==> src/rtl/flop_2clk_tx.sv <==
// flop_2clk_tx: divides clk into tx_clk and launches one buffered word per tx_clk period; FLOP_2CLK_TX_CLK_GATE_EN parks tx_clk low when idle.
// Latency: a word pushed at edge N launches at the first tx_clk fall at or after edge N+1 (gated: rise HALF_PERIOD clocks after the push).
// Backpressure: in_ready drops while the 2-entry buffer is full; stall freezes divider and launches but still accepts pushes.

module flop_2clk_tx_fifo #(
    parameter int WIDTH = 32,
    parameter int DEPTH = 2
) (
    input  logic             clk,
    input  logic             reset,
    input  logic             clear,
    input  logic             push,
    input  logic [WIDTH-1:0] push_dat,
    input  logic             pop,
    output logic [WIDTH-1:0] pop_dat,
    output logic             full,
    output logic             empty
);
    // Generic small FIFO with registered count; no bypass path from push to pop_dat.
    localparam int AW = (DEPTH > 1) ? $clog2(DEPTH) : 1;

    logic [WIDTH-1:0] mem [DEPTH];
    logic [AW-1:0]    rd_ptr;
    logic [AW-1:0]    wr_ptr;
    logic [AW:0]      count;

    function automatic logic [AW-1:0] ptr_inc(input logic [AW-1:0] p);
        return (p == AW'(DEPTH - 1)) ? '0 : p + AW'(1);
    endfunction

    always_ff @(posedge clk) begin
        if (reset || clear) begin
            rd_ptr <= '0;
            wr_ptr <= '0;
            count  <= '0;
        end else begin
            if (push) wr_ptr <= ptr_inc(wr_ptr);
            if (pop)  rd_ptr <= ptr_inc(rd_ptr);
            case ({push, pop})
                2'b10:   count <= count + (AW+1)'(1);
                2'b01:   count <= count - (AW+1)'(1);
                default: count <= count;
            endcase
        end
    end

    always_ff @(posedge clk) begin
        if (push) mem[wr_ptr] <= push_dat;
    end

    assign pop_dat = mem[rd_ptr];
    assign full    = (count == (AW+1)'(DEPTH));
    assign empty   = (count == '0);
endmodule

module flop_2clk_tx #(
    parameter int WIDTH       = 32,
    parameter int HALF_PERIOD = 8
) (
    input  logic             clk,
    input  logic             reset,
    input  logic             stall,
    input  logic             flush,
    input  logic             in_valid,
    input  logic [WIDTH-1:0] in_data,
    output logic             in_ready,
    output logic             tx_clk,
    output logic             tx_valid,
    output logic [WIDTH-1:0] tx_data
);
    localparam int CW = 8;

    typedef enum logic {
        PH_LOW  = 1'b0,
        PH_HIGH = 1'b1
    } phase_t;

    phase_t            phase_q;
    phase_t            phase_d;
    logic [CW-1:0]     cnt_q;
    logic [CW-1:0]     cnt_d;
    logic              fall;
    logic              park;
    logic              wrap;
    logic              push;
    logic              pop;
    logic              fifo_full;
    logic              fifo_empty;
    logic [WIDTH-1:0]  head_dat;

    assign wrap = (cnt_q == CW'(HALF_PERIOD - 1));

`ifdef FLOP_2CLK_TX_CLK_GATE_EN
    // Nothing in flight and nothing queued: hold the divider so tx_clk stays parked low.
    assign park = (phase_q == PH_LOW) && !tx_valid && fifo_empty;
`else
    assign park = 1'b0;
`endif

    always_comb begin
        phase_d = phase_q;
        cnt_d   = cnt_q;
        fall    = 1'b0;
        if (!stall) begin
            if (park) begin
                cnt_d = '0;
            end else if (wrap) begin
                cnt_d   = '0;
                phase_d = (phase_q == PH_HIGH) ? PH_LOW : PH_HIGH;
                fall    = (phase_q == PH_HIGH);
            end else begin
                cnt_d = cnt_q + CW'(1);
            end
        end
    end

    always_ff @(posedge clk) begin
        if (reset) begin
            phase_q <= PH_LOW;
            cnt_q   <= '0;
        end else begin
            phase_q <= phase_d;
            cnt_q   <= cnt_d;
        end
    end

    assign tx_clk   = (phase_q == PH_HIGH);
    assign in_ready = !fifo_full;
    assign push     = in_valid && in_ready && !flush;
    // Pop looks only at the registered empty flag, so a same-cycle push never launches early.
    assign pop      = fall && !fifo_empty && !flush;

    flop_2clk_tx_fifo #(
        .WIDTH (WIDTH),
        .DEPTH (2)
    ) u_buf (
        .clk      (clk),
        .reset    (reset),
        .clear    (flush),
        .push     (push),
        .push_dat (in_data),
        .pop      (pop),
        .pop_dat  (head_dat),
        .full     (fifo_full),
        .empty    (fifo_empty)
    );

    always_ff @(posedge clk) begin
        if (reset || flush) begin
            tx_valid <= 1'b0;
            tx_data  <= '0;
        end else if (fall) begin
            if (!fifo_empty) begin
                tx_valid <= 1'b1;
                tx_data  <= head_dat;
            end else begin
                tx_valid <= 1'b0;
            end
        end
    end
endmodule

==> config.mk <==
export PLATFORM = asap7
export DESIGN_NAME = flop_2clk_tx
export DESIGN_NICKNAME = d
export VERILOG_FILES = /design/src/rtl/flop_2clk_tx.sv
export SDC_FILE = /design/constraint.sdc
export NUM_CORES = 1
export LEC_CHECK = 0
export BUFFER_PORTS_ARGS = -buffer_cell BUFx3_ASAP7_75t_R
export CAP_MARGIN = 20
export CORE_ASPECT_RATIO = 1.1
export CORE_MARGIN = 1.5
export CORE_UTILIZATION = 49
export CORNER = TC
export CTS_CLUSTER_SIZE = 8
export DETAILED_ROUTE_END_ITERATION = 7
export PLACE_DENSITY = 0.74
export SLEW_MARGIN = 25
export SYNTH_ARGS = -nofsm -noshare
export SYNTH_HDL_FRONTEND = slang
export SYNTH_SLANG_ARGS = --single-unit
==> constraint.sdc <==
# times in ps, capacitances in fF
create_clock -name clk -period 250 [get_ports clk]
set_clock_uncertainty 5 [all_clocks]
set_input_delay 12.5 -clock clk [delete_from_list [all_inputs] [get_ports clk]]
set_output_delay 12.5 -clock clk [all_outputs]
set_load 3 [all_outputs]
==> results.json, run 1 <==
{
  "worst_slack_ps": -1.13,
  "grt_start_max_net_pins": 38,
  "fp.dieW_um": 14.2,
  "htreeDepth": 3,
  "ctsRootBufferMaster": "BUFx4",
  "placed_area_um2": 76.8,
  "cp.arrival_ps": 311,
  "hold_violations": 0,
  "fp.dieH_um": 15.3,
  "async_flop_share_pct": 0,
  "grt_pass1_wl_mm": 2.26,
  "wl_mm": 1.37,
  "power.density_nw_per_um2": 14100,
  "synth_top_area_share_pct": 47.3,
  "ir_worst_vdd_v": 0.00894,
  "crit_fanout": 18,
  "areaGrowthSynthToFinish_pct": 29.9,
  "ys.flop_type": "DFFHQNx1",
  "ys.warnings.count": 1,
  "syn_avg_cell_area_um2": 0.129,
  "numCtsBuffers": 9,
  "design_area_um2": 88.2,
  "end_kind": "register",
  "dr.pass1.iters": 4,
  "setup_violations": 2,
  "drtIter0Drc": 113,
  "rsz0062_at_grt": "true",
  "start_util_pct": 50.0,
  "p_leak_uw": 0.0851,
  "violations": "negative setup slack",
  "netlist_area_um2": 67.9,
  "post_drt_via_cell_ratio": 6.40,
  "cts_tree": "done",
  "synth_cell_type_count": 25,
  "fmax_mhz": 3980,
  "gp_congestion": 0.529,
  "drv_cap": 0,
  "synth.most_common_cell": "DFFHQNx1",
  "coreArea_um2": 136,
  "dieArea_um2": 218,
  "synth_seq_cells": 110,
  "portBuffers": 71,
  "syn_nets": 565,
  "cts.path.max_buffers": 2,
  "cp-start-kind": "register",
  "synth.largest_area_cell": "DFFHQNx1",
  "tightest_slew_ps": 82.6,
  "remaining_drc_errors": 0,
  "placementRows": 45,
  "pre_cts_ws_ps": -1.25,
  "outcome": "finished with violations",
  "drive_gt1_share_pct": 43.6,
  "gr-total-overflow": 0,
  "hp-class": "in2reg",
  "relSlewSlack_pct": 74.2,
  "path_clk_slew_ps": 32,
  "fin_crit_ps": 251,
  "drtAntennaViolNets": 0,
  "num_vias": 5200,
  "ys_top_cells_by_area": "DFFHQNx1 (47%), AO21x1 (13%), AOI21x1 (6.0%)",
  "wire_per_inst_um": 1.69,
  "fin_nets": 754,
  "worstPathRequired_ps": 309,
  "crit_type": "reg2reg",
  "finalCritPeriodShare_pct": 100,
  "timing.final.max_slew_violations": 0,
  "n_antenna_cell": 0,
  "seq_area_frac_synth_pct": 47.3,
  "synth_cells": 528,
  "grt_usage_pct": 8.03,
  "clock_latency_ps": 67,
  "io-pin-count": 72,
  "grt_pass1_vias": 5013,
  "synthTopCellsByCount": "DFFHQNx1 (110), AO21x1 (97), INVx1 (76)",
  "clock-sinks": 110,
  "post-dp-hpwl_um": 905
}
-- logic make-up after synthesis --
| group | share of synthesized area, % |
|---|---|
| AOI/OAI and AO/OA | 24.8 |
| xor gates and xnor gates | 1.18 |
| buffers and inverters | 9.13 |
| DFF | 47.3 |
| and+or+nand+nor | 17.6 |
-- per-stage QoR --
stage	cells	hold slack, ps	power [uW]	TNS, ps	utilization, %
floorplan	528	2.21	817	-284	-
global placement	683	22.4	845	0	56.5
detailed placement	683	22.7	849	-3.73	56.5
CTS	805	0.630	1250	-0.884	64.4
global route	812	0.912	1280	-92.5	64.9
finish	812	4.03	1250	-1.57	64.9
-- critical path: stages (launching register included) --
cell and delay (ps):
DFFHQNx1 66, NOR3x1 31, AND5x2 61, BUFx6f 33, NAND2x1 12, OA211x2 35
-- worst paths after layout --
kind | from | endpoint | slack, ps | depth (start not counted)
setup / recovery | cnt_q[0] | tx_data[12] | -1 | 5
hold / removal | in_data[17] | u_buf.mem[1][17] | 4 | 5
setup reg to reg | cnt_q[0] | tx_data[12] | -1 | 5
hold reg to reg | u_buf.mem[0][25] | u_buf.mem[0][25] | 60 | 2
-- sequential cells by signal (all words and copies together) (netlist names) --
| signal | cells |
|---|---|
| u_buf.mem | 64 |
| tx_data | 32 |
| cnt_q | 8 |
| u_buf.count | 2 |
| tx_clk | 1 |
| tx_valid | 1 |
| u_buf.rd_ptr | 1 |
| u_buf.wr_ptr | 1 |
-- report_power, final --
group	leakage, uW	internal, uW	switching [uW]
Sequential	0.0248	611	36.8
Clock	0.00383	207	178
Combinational	0.0565	129	82.6
Total	0.0851	948	297
-- per-layer routing --
layer,GRT usage [%],wire length [um],up-vias
M3,17.2,718,260
M6,0,0,0
M4,2.38,105,55
M2,16.5,496,2768
M1,-,-,2117
M5,2.70,51,0
M7,0,0,-
-- cells in the final DEF, fill, tap and decap left out, drive strengths merged, types with 3 or more instances in the layout --
cell / synthesis / layout
BUF: 37 / 228
DFFHQN: 110 / 110
AO21: 97 / 97
INV: 76 / 78
NAND2: 38 / 38
AND2: 38 / 38
AND3: 38 / 38
AOI21: 35 / 35
OA211: 33 / 33
OR3: 4 / 4
XOR2: 3 / 3
AND4: 3 / 3
-- layout make-up --
cell class                 instances  area (um2)
tap                               90        2.62
sequential                       110        32.1
multi-input combinational        305        29.6
inverter                          76        3.34
timing repair buffer             215        17.6
clock buffer                      13        2.43
clock inverter                     3       0.467
fill                             647        47.6
-- what timing repair did --
action	CTS	global route
hold buffers	105	6
setup buffers	1	1
pin swaps	0	1
endpoints found under the setup margin	12	36
gates resized for setup	1	5
endpoints found under the hold margin	74	6
cloned	0	0
No activity file was read; power rests on OpenSTA's default activity.
==> run 2: changes to the inputs <==
CORE_UTILIZATION = 52   (was 49)
PLACE_DENSITY = 0.77   (was 0.74)
==> run 2 against run 1 <==
- the flow now finishes without violations
- critical path depth did not move
- core utilization grew 4.0 points
- final cell count shrank 1.6%
- routed wire length decreased by 2.9%
- sequential power is essentially flat
- via count down 2.9%
- register-to-register slack improved by 4 ps
- final area fell by 1.5%
- die area decreased by 4.6%
- fmax grew 1.5%
- largest power group unchanged
==> results.json, run 2 (synthesis gave the netlist of run 1 again) <==
{
  "outcome": "finished clean",
  "cts.path.max_buffers": 2,
  "pre_cts_ws_ps": 0.00364,
  "drtIter0Drc": 108,
  "crit_path_cell_trace": "NOR3x1 > AND5x2 > BUFx12f > NAND2x1 > OA211x2",
  "critPathMaxStageDelay_ps": 66,
  "ctsRootBufferMaster": "BUFx4",
  "gr-total-overflow": 0,
  "setup_violations": 0,
  "portBuffers": 71,
  "clock_latency_ps": 67,
  "dr.pass1.iters": 3,
  "cts_tree": "done",
  "remaining_drc_errors": 0,
  "p_leak_uw": 0.0838,
  "largest_reg_flops": 64,
  "placementRows": 43,
  "numCtsBuffers": 9,
  "grt_pass1_vias": 4905,
  "fp.dieH_um": 15.0,
  "placed_area_um2": 76.6,
  "n_antenna_cell": 0,
  "drive_gt1_share_pct": 42.9,
  "finalCritPeriodShare_pct": 99.0,
  "io-pin-count": 72,
  "drv_cap": 0,
  "crit_fanout": 35,
  "grt_start_max_net_pins": 43,
  "end_kind": "register",
  "grt_pass1_wl_mm": 2.22,
  "tightest_slew_ps": 124,
  "largestRegisters": "u_buf.mem: 64 flops, tx_data: 32 flops, cnt_q: 8 flops",
  "design_area_um2": 86.9,
  "relSlewSlack_pct": 61.2,
  "rsz0062_at_grt": "true",
  "htreeDepth": 3,
  "cp_top_family": "simple AND/OR/NAND/NOR gates",
  "num_vias": 5048,
  "wl_mm": 1.33,
  "path_clk_slew_ps": 31,
  "timing.final.max_slew_violations": 0,
  "drtAntennaViolNets": 0,
  "worstPathRequired_ps": 300,
  "fin_crit_ps": 247,
  "ir_worst_vdd_v": 0.00793,
  "cpMaxStageDelayCell": "DFFHQNx1",
  "cp-start-kind": "register",
  "fp.dieW_um": 13.9,
  "path_buf_inv": 1,
  "final_util_pct": 69.0,
  "crit_type": "reg2reg",
  "largest-register": "u_buf.mem",
  "coreArea_um2": 126,
  "power.density_nw_per_um2": 13500,
  "areaGrowthSynthToFinish_pct": 28.1,
  "mostFrequentLayoutCells": "DFFHQNx1 (109), BUFx2 (106), AO21x1 (97)",
  "fin_nets": 745,
  "power_uw": 1170,
  "start_util_pct": 53.9,
  "clock-sinks": 110,
  "holdWs_ps": 3.54,
  "post_drt_via_cell_ratio": 6.32,
  "cp.arrival_ps": 297,
  "dieArea_um2": 208,
  "grt_usage_pct": 7.97,
  "post-dp-hpwl_um": 901,
  "worst_slack_ps": 2.53,
  "gp_congestion": 0.532,
  "hold_violations": 0,
  "ff2ff_setup_slack_ps": 3,
  "fmax_mhz": 4040,
  "wire_per_inst_um": 1.67,
  "layout_commonest_cell": "DFFHQNx1",
  "hp-class": "in2reg"
}
[run 2: worst register-to-register path, stage by stage (launching register included)]
cell	delay, ps
DFFHQNx1	66
NOR3x1	29
AND5x2	44
BUFx12f	26
NAND2x1	37
OA211x2	28
[run 2: routing by layer]
metal	routed length [um]	up-vias	global-route usage (%)
M5	57	0	2.90
M7	0	-	0
M2	485	2655	16.9
M6	0	0	0
M1	-	2099	-
M4	104	57	1.87
M3	683	237	16.9
[run 2: layout make-up]
type                            instances  area (um2)
Clock inverter                          1      0.0729
Timing Repair Buffer                  206        17.2
Sequential cell                       110        32.1
Inverter                               76        3.32
Multi-Input combinational cell        305        29.7
Clock buffer                           15        1.98
Tap cell                               86        2.51
Fill cell                             646        39.1
[run 2: final timing paths]
| path | from | cells past startpoint | endpoint |
|---|---|---|---|
| worst max-delay path | cnt_q[0] | 5 | tx_data[26] |
| worst min-delay path | in_data[5] | 5 | u_buf.mem[1][5] |
| worst max register to register | cnt_q[0] | 5 | tx_data[26] |
| worst min register to register | u_buf.mem[0][2] | 2 | u_buf.mem[0][2] |
[run 2: stage by stage]
step | setup TNS [ps] | instances
after floorplan | -284 | 528
after global placement | 0 | 675
after detailed placement | 0 | 675
after CTS | 0 | 796
after global routing | -2.22 | 799
final | 0 | 799
[run 2: report_power, final]
part	switching, uW	leakage (uW)	total [uW]	internal (uW)
registers	37.0	0.0248	648	611
logic	81.9	0.0564	209	127
clock network	167	0.00265	316	149
[run 2: what timing repair did]
item | 4_1_cts | 5_1_grt
setup buffers | 0 | 3
endpoints found under the setup margin | 3 | 64
hold buffers | 105 | 0
resized for setup | 0 | 6
cloned | 0 | 0
pin swaps | 1 | 2
hold endpoints to repair | 74 | 0
==> run 3: changes to the inputs <==
HOLD_SLACK_MARGIN = 12.0   (was not set)
==> run 3 against run 2 <==
- clock power about the same
- worst hold slack better by 14 ps
- setup slack better by 1.5 ps
- critical path depth unchanged
- non-clock buffer count up 35
- final cell count up 4.4%
- core utilization up 2.0 points
- highest routed layer unchanged
==> results.json, run 3 (synthesis gave the netlist of run 1 again) <==
{
  "remaining_drc_errors": 0,
  "gp_congestion": 0.532,
  "whs_path_depth": 6,
  "fp.dieW_um": 13.9,
  "cp.arrival_ps": 296,
  "worstPathRequired_ps": 300,
  "timing.final.max_slew_violations": 0,
  "worst_slack_ps": 4.02,
  "layout_commonest_cell": "BUFx2",
  "drive_gt1_share_pct": 45.6,
  "clock_latency_ps": 67,
  "outcome": "finished clean",
  "relSlewSlack_pct": 61.4,
  "grt_pass1_vias": 5072,
  "ir_worst_vdd_v": 0.00801,
  "dieArea_um2": 208,
  "holdWs_ps": 17.8,
  "power.density_nw_per_um2": 13200,
  "end_kind": "register",
  "post_drt_via_cell_ratio": 6.31,
  "fin_crit_ps": 246,
  "largest-register": "u_buf.mem",
  "intPower_uw": 894,
  "drv_cap": 0,
  "p_leak_uw": 0.0862,
  "crit_type": "reg2reg",
  "fp.dieH_um": 15.0,
  "clockPowerShare_pct": 26.6,
  "portBuffers": 71,
  "io-pin-count": 72,
  "numCtsBuffers": 9,
  "coreArea_um2": 126,
  "hp-class": "in2reg",
  "rsz0062_at_grt": "true",
  "cts.path.max_buffers": 2,
  "dr.pass1.iters": 3,
  "fin_nets": 780,
  "gr-total-overflow": 0,
  "htreeDepth": 3,
  "fmax_mhz": 4070,
  "drtIter0Drc": 172,
  "tightest_slew_ps": 124,
  "grt_pass1_wl_mm": 2.31,
  "placementRows": 43,
  "crit_fanout": 35,
  "r2r_cells": 5,
  "finalCritPeriodShare_pct": 98.4,
  "p_sw_share_pct": 24.3,
  "r2r-start": "cnt_q[0]",
  "grt_usage_pct": 8.32,
  "mostFrequentLayoutCells": "BUFx2 (141), DFFHQNx1 (109), AO21x1 (97)",
  "cts_tree": "done",
  "pre_cts_ws_ps": 0.00364,
  "num-fill-cells": 621,
  "hold_violations": 0,
  "pwr-share-seq_pct": 54.9,
  "largest_reg_flops": 64,
  "hold_start": "in_valid",
  "wire_per_inst_um": 1.68,
  "cp-start-kind": "register",
  "start_util_pct": 53.9,
  "ff2ff_setup_slack_ps": 4,
  "p_comb_share_pct": 18.5,
  "worstHoldEndpoint": "u_buf.count[1]",
  "wl_mm": 1.40,
  "p_sw_uw": 287,
  "path_clk_slew_ps": 30,
  "largestRegisters": "u_buf.mem: 64 flops, tx_data: 32 flops, cnt_q: 8 flops",
  "power_uw": 1180,
  "setup_violations": 0,
  "final_util_pct": 71.0,
  "grt_start_max_net_pins": 43,
  "num_vias": 5264,
  "worstSetupStartpoint": "cnt_q[0]",
  "areaGrowthSynthToFinish_pct": 31.8,
  "n_antenna_cell": 0,
  "clock-sinks": 110,
  "post-dp-hpwl_um": 901,
  "drtAntennaViolNets": 0,
  "ctsRootBufferMaster": "BUFx4",
  "r2r-end": "tx_data[11]"
}
## run 3: cell types whose count changed in the layout (fill, tap and decap cells not counted), sizes merged
cell	before	now
BUF	221	256
## run 3: final cells by class
class | count | area (um2) | share of cell area (%)
multi-input cells | 305 | 29.7 | 33.2
repair buffers | 241 | 19.8 | 22.1
clock buffers | 15 | 1.98 | 2.22
well taps | 86 | 2.51 | 2.80
clock inverters | 1 | 0.0729 | 0.0815
flip-flops and latches | 110 | 32.1 | 35.9
inverters | 76 | 3.32 | 3.72
## run 3: metal layers
layer | global-route usage [%] | routed length, um | up-vias
M5 | 2.90 | 56 | 0
M3 | 17.8 | 726 | 249
M6 | 0 | 0 | 0
M1 | - | - | 2169
M7 | 0 | 0 | -
M2 | 17.7 | 504 | 2787
M4 | 1.92 | 112 | 59
## run 3: power by group through the flow
stage | Combinational [uW] | Sequential [uW] | Clock, uW
after global routing | 229 | 653 | 330
after global placement | 177 | 670 | 0
after detailed placement | 179 | 672 | 0
after CTS | 216 | 649 | 317
final | 218 | 649 | 315
after floorplan | 149 | 668 | 0
## run 3: through the flow
step | std cells | instance area (um2) | setup TNS (ps)
finish | 834 | 89.5 | 0
detailed placement | 675 | 76.6 | 0
global route | 834 | 89.5 | -2.26
CTS | 830 | 88.8 | 0
global placement | 675 | 76.6 | 0
floorplan | 528 | 67.9 | -284
## run 3: timing repair
item / 4_1_cts / 5_1_grt
resized for setup: 0 / 6
setup buffers: 0 / 3
hold endpoints to repair: 76 / 2
hold buffers: 139 / 1
setup endpoints to repair: 3 / 64
pin swaps: 1 / 2
## run 3: how the worst max path moves through the flow
stage | end | cells past startpoint
3_5_place_dp | cnt_q[6] | 5
5_1_grt | tx_data[0] | 5
4_1_cts | u_buf.wr_ptr | 5
2_1_floorplan | u_buf.mem[0][10] | 6
3_3_place_gp | tx_data[24] | 5
6_report | tx_data[11] | 5
## run 3: worst max-delay path: stages (launching register included)
cell	delay [ps]
DFFHQNx1	66
NOR3x1	29
AND5x2	44
BUFx12f	26
NAND2x1	21
OA211x2	28
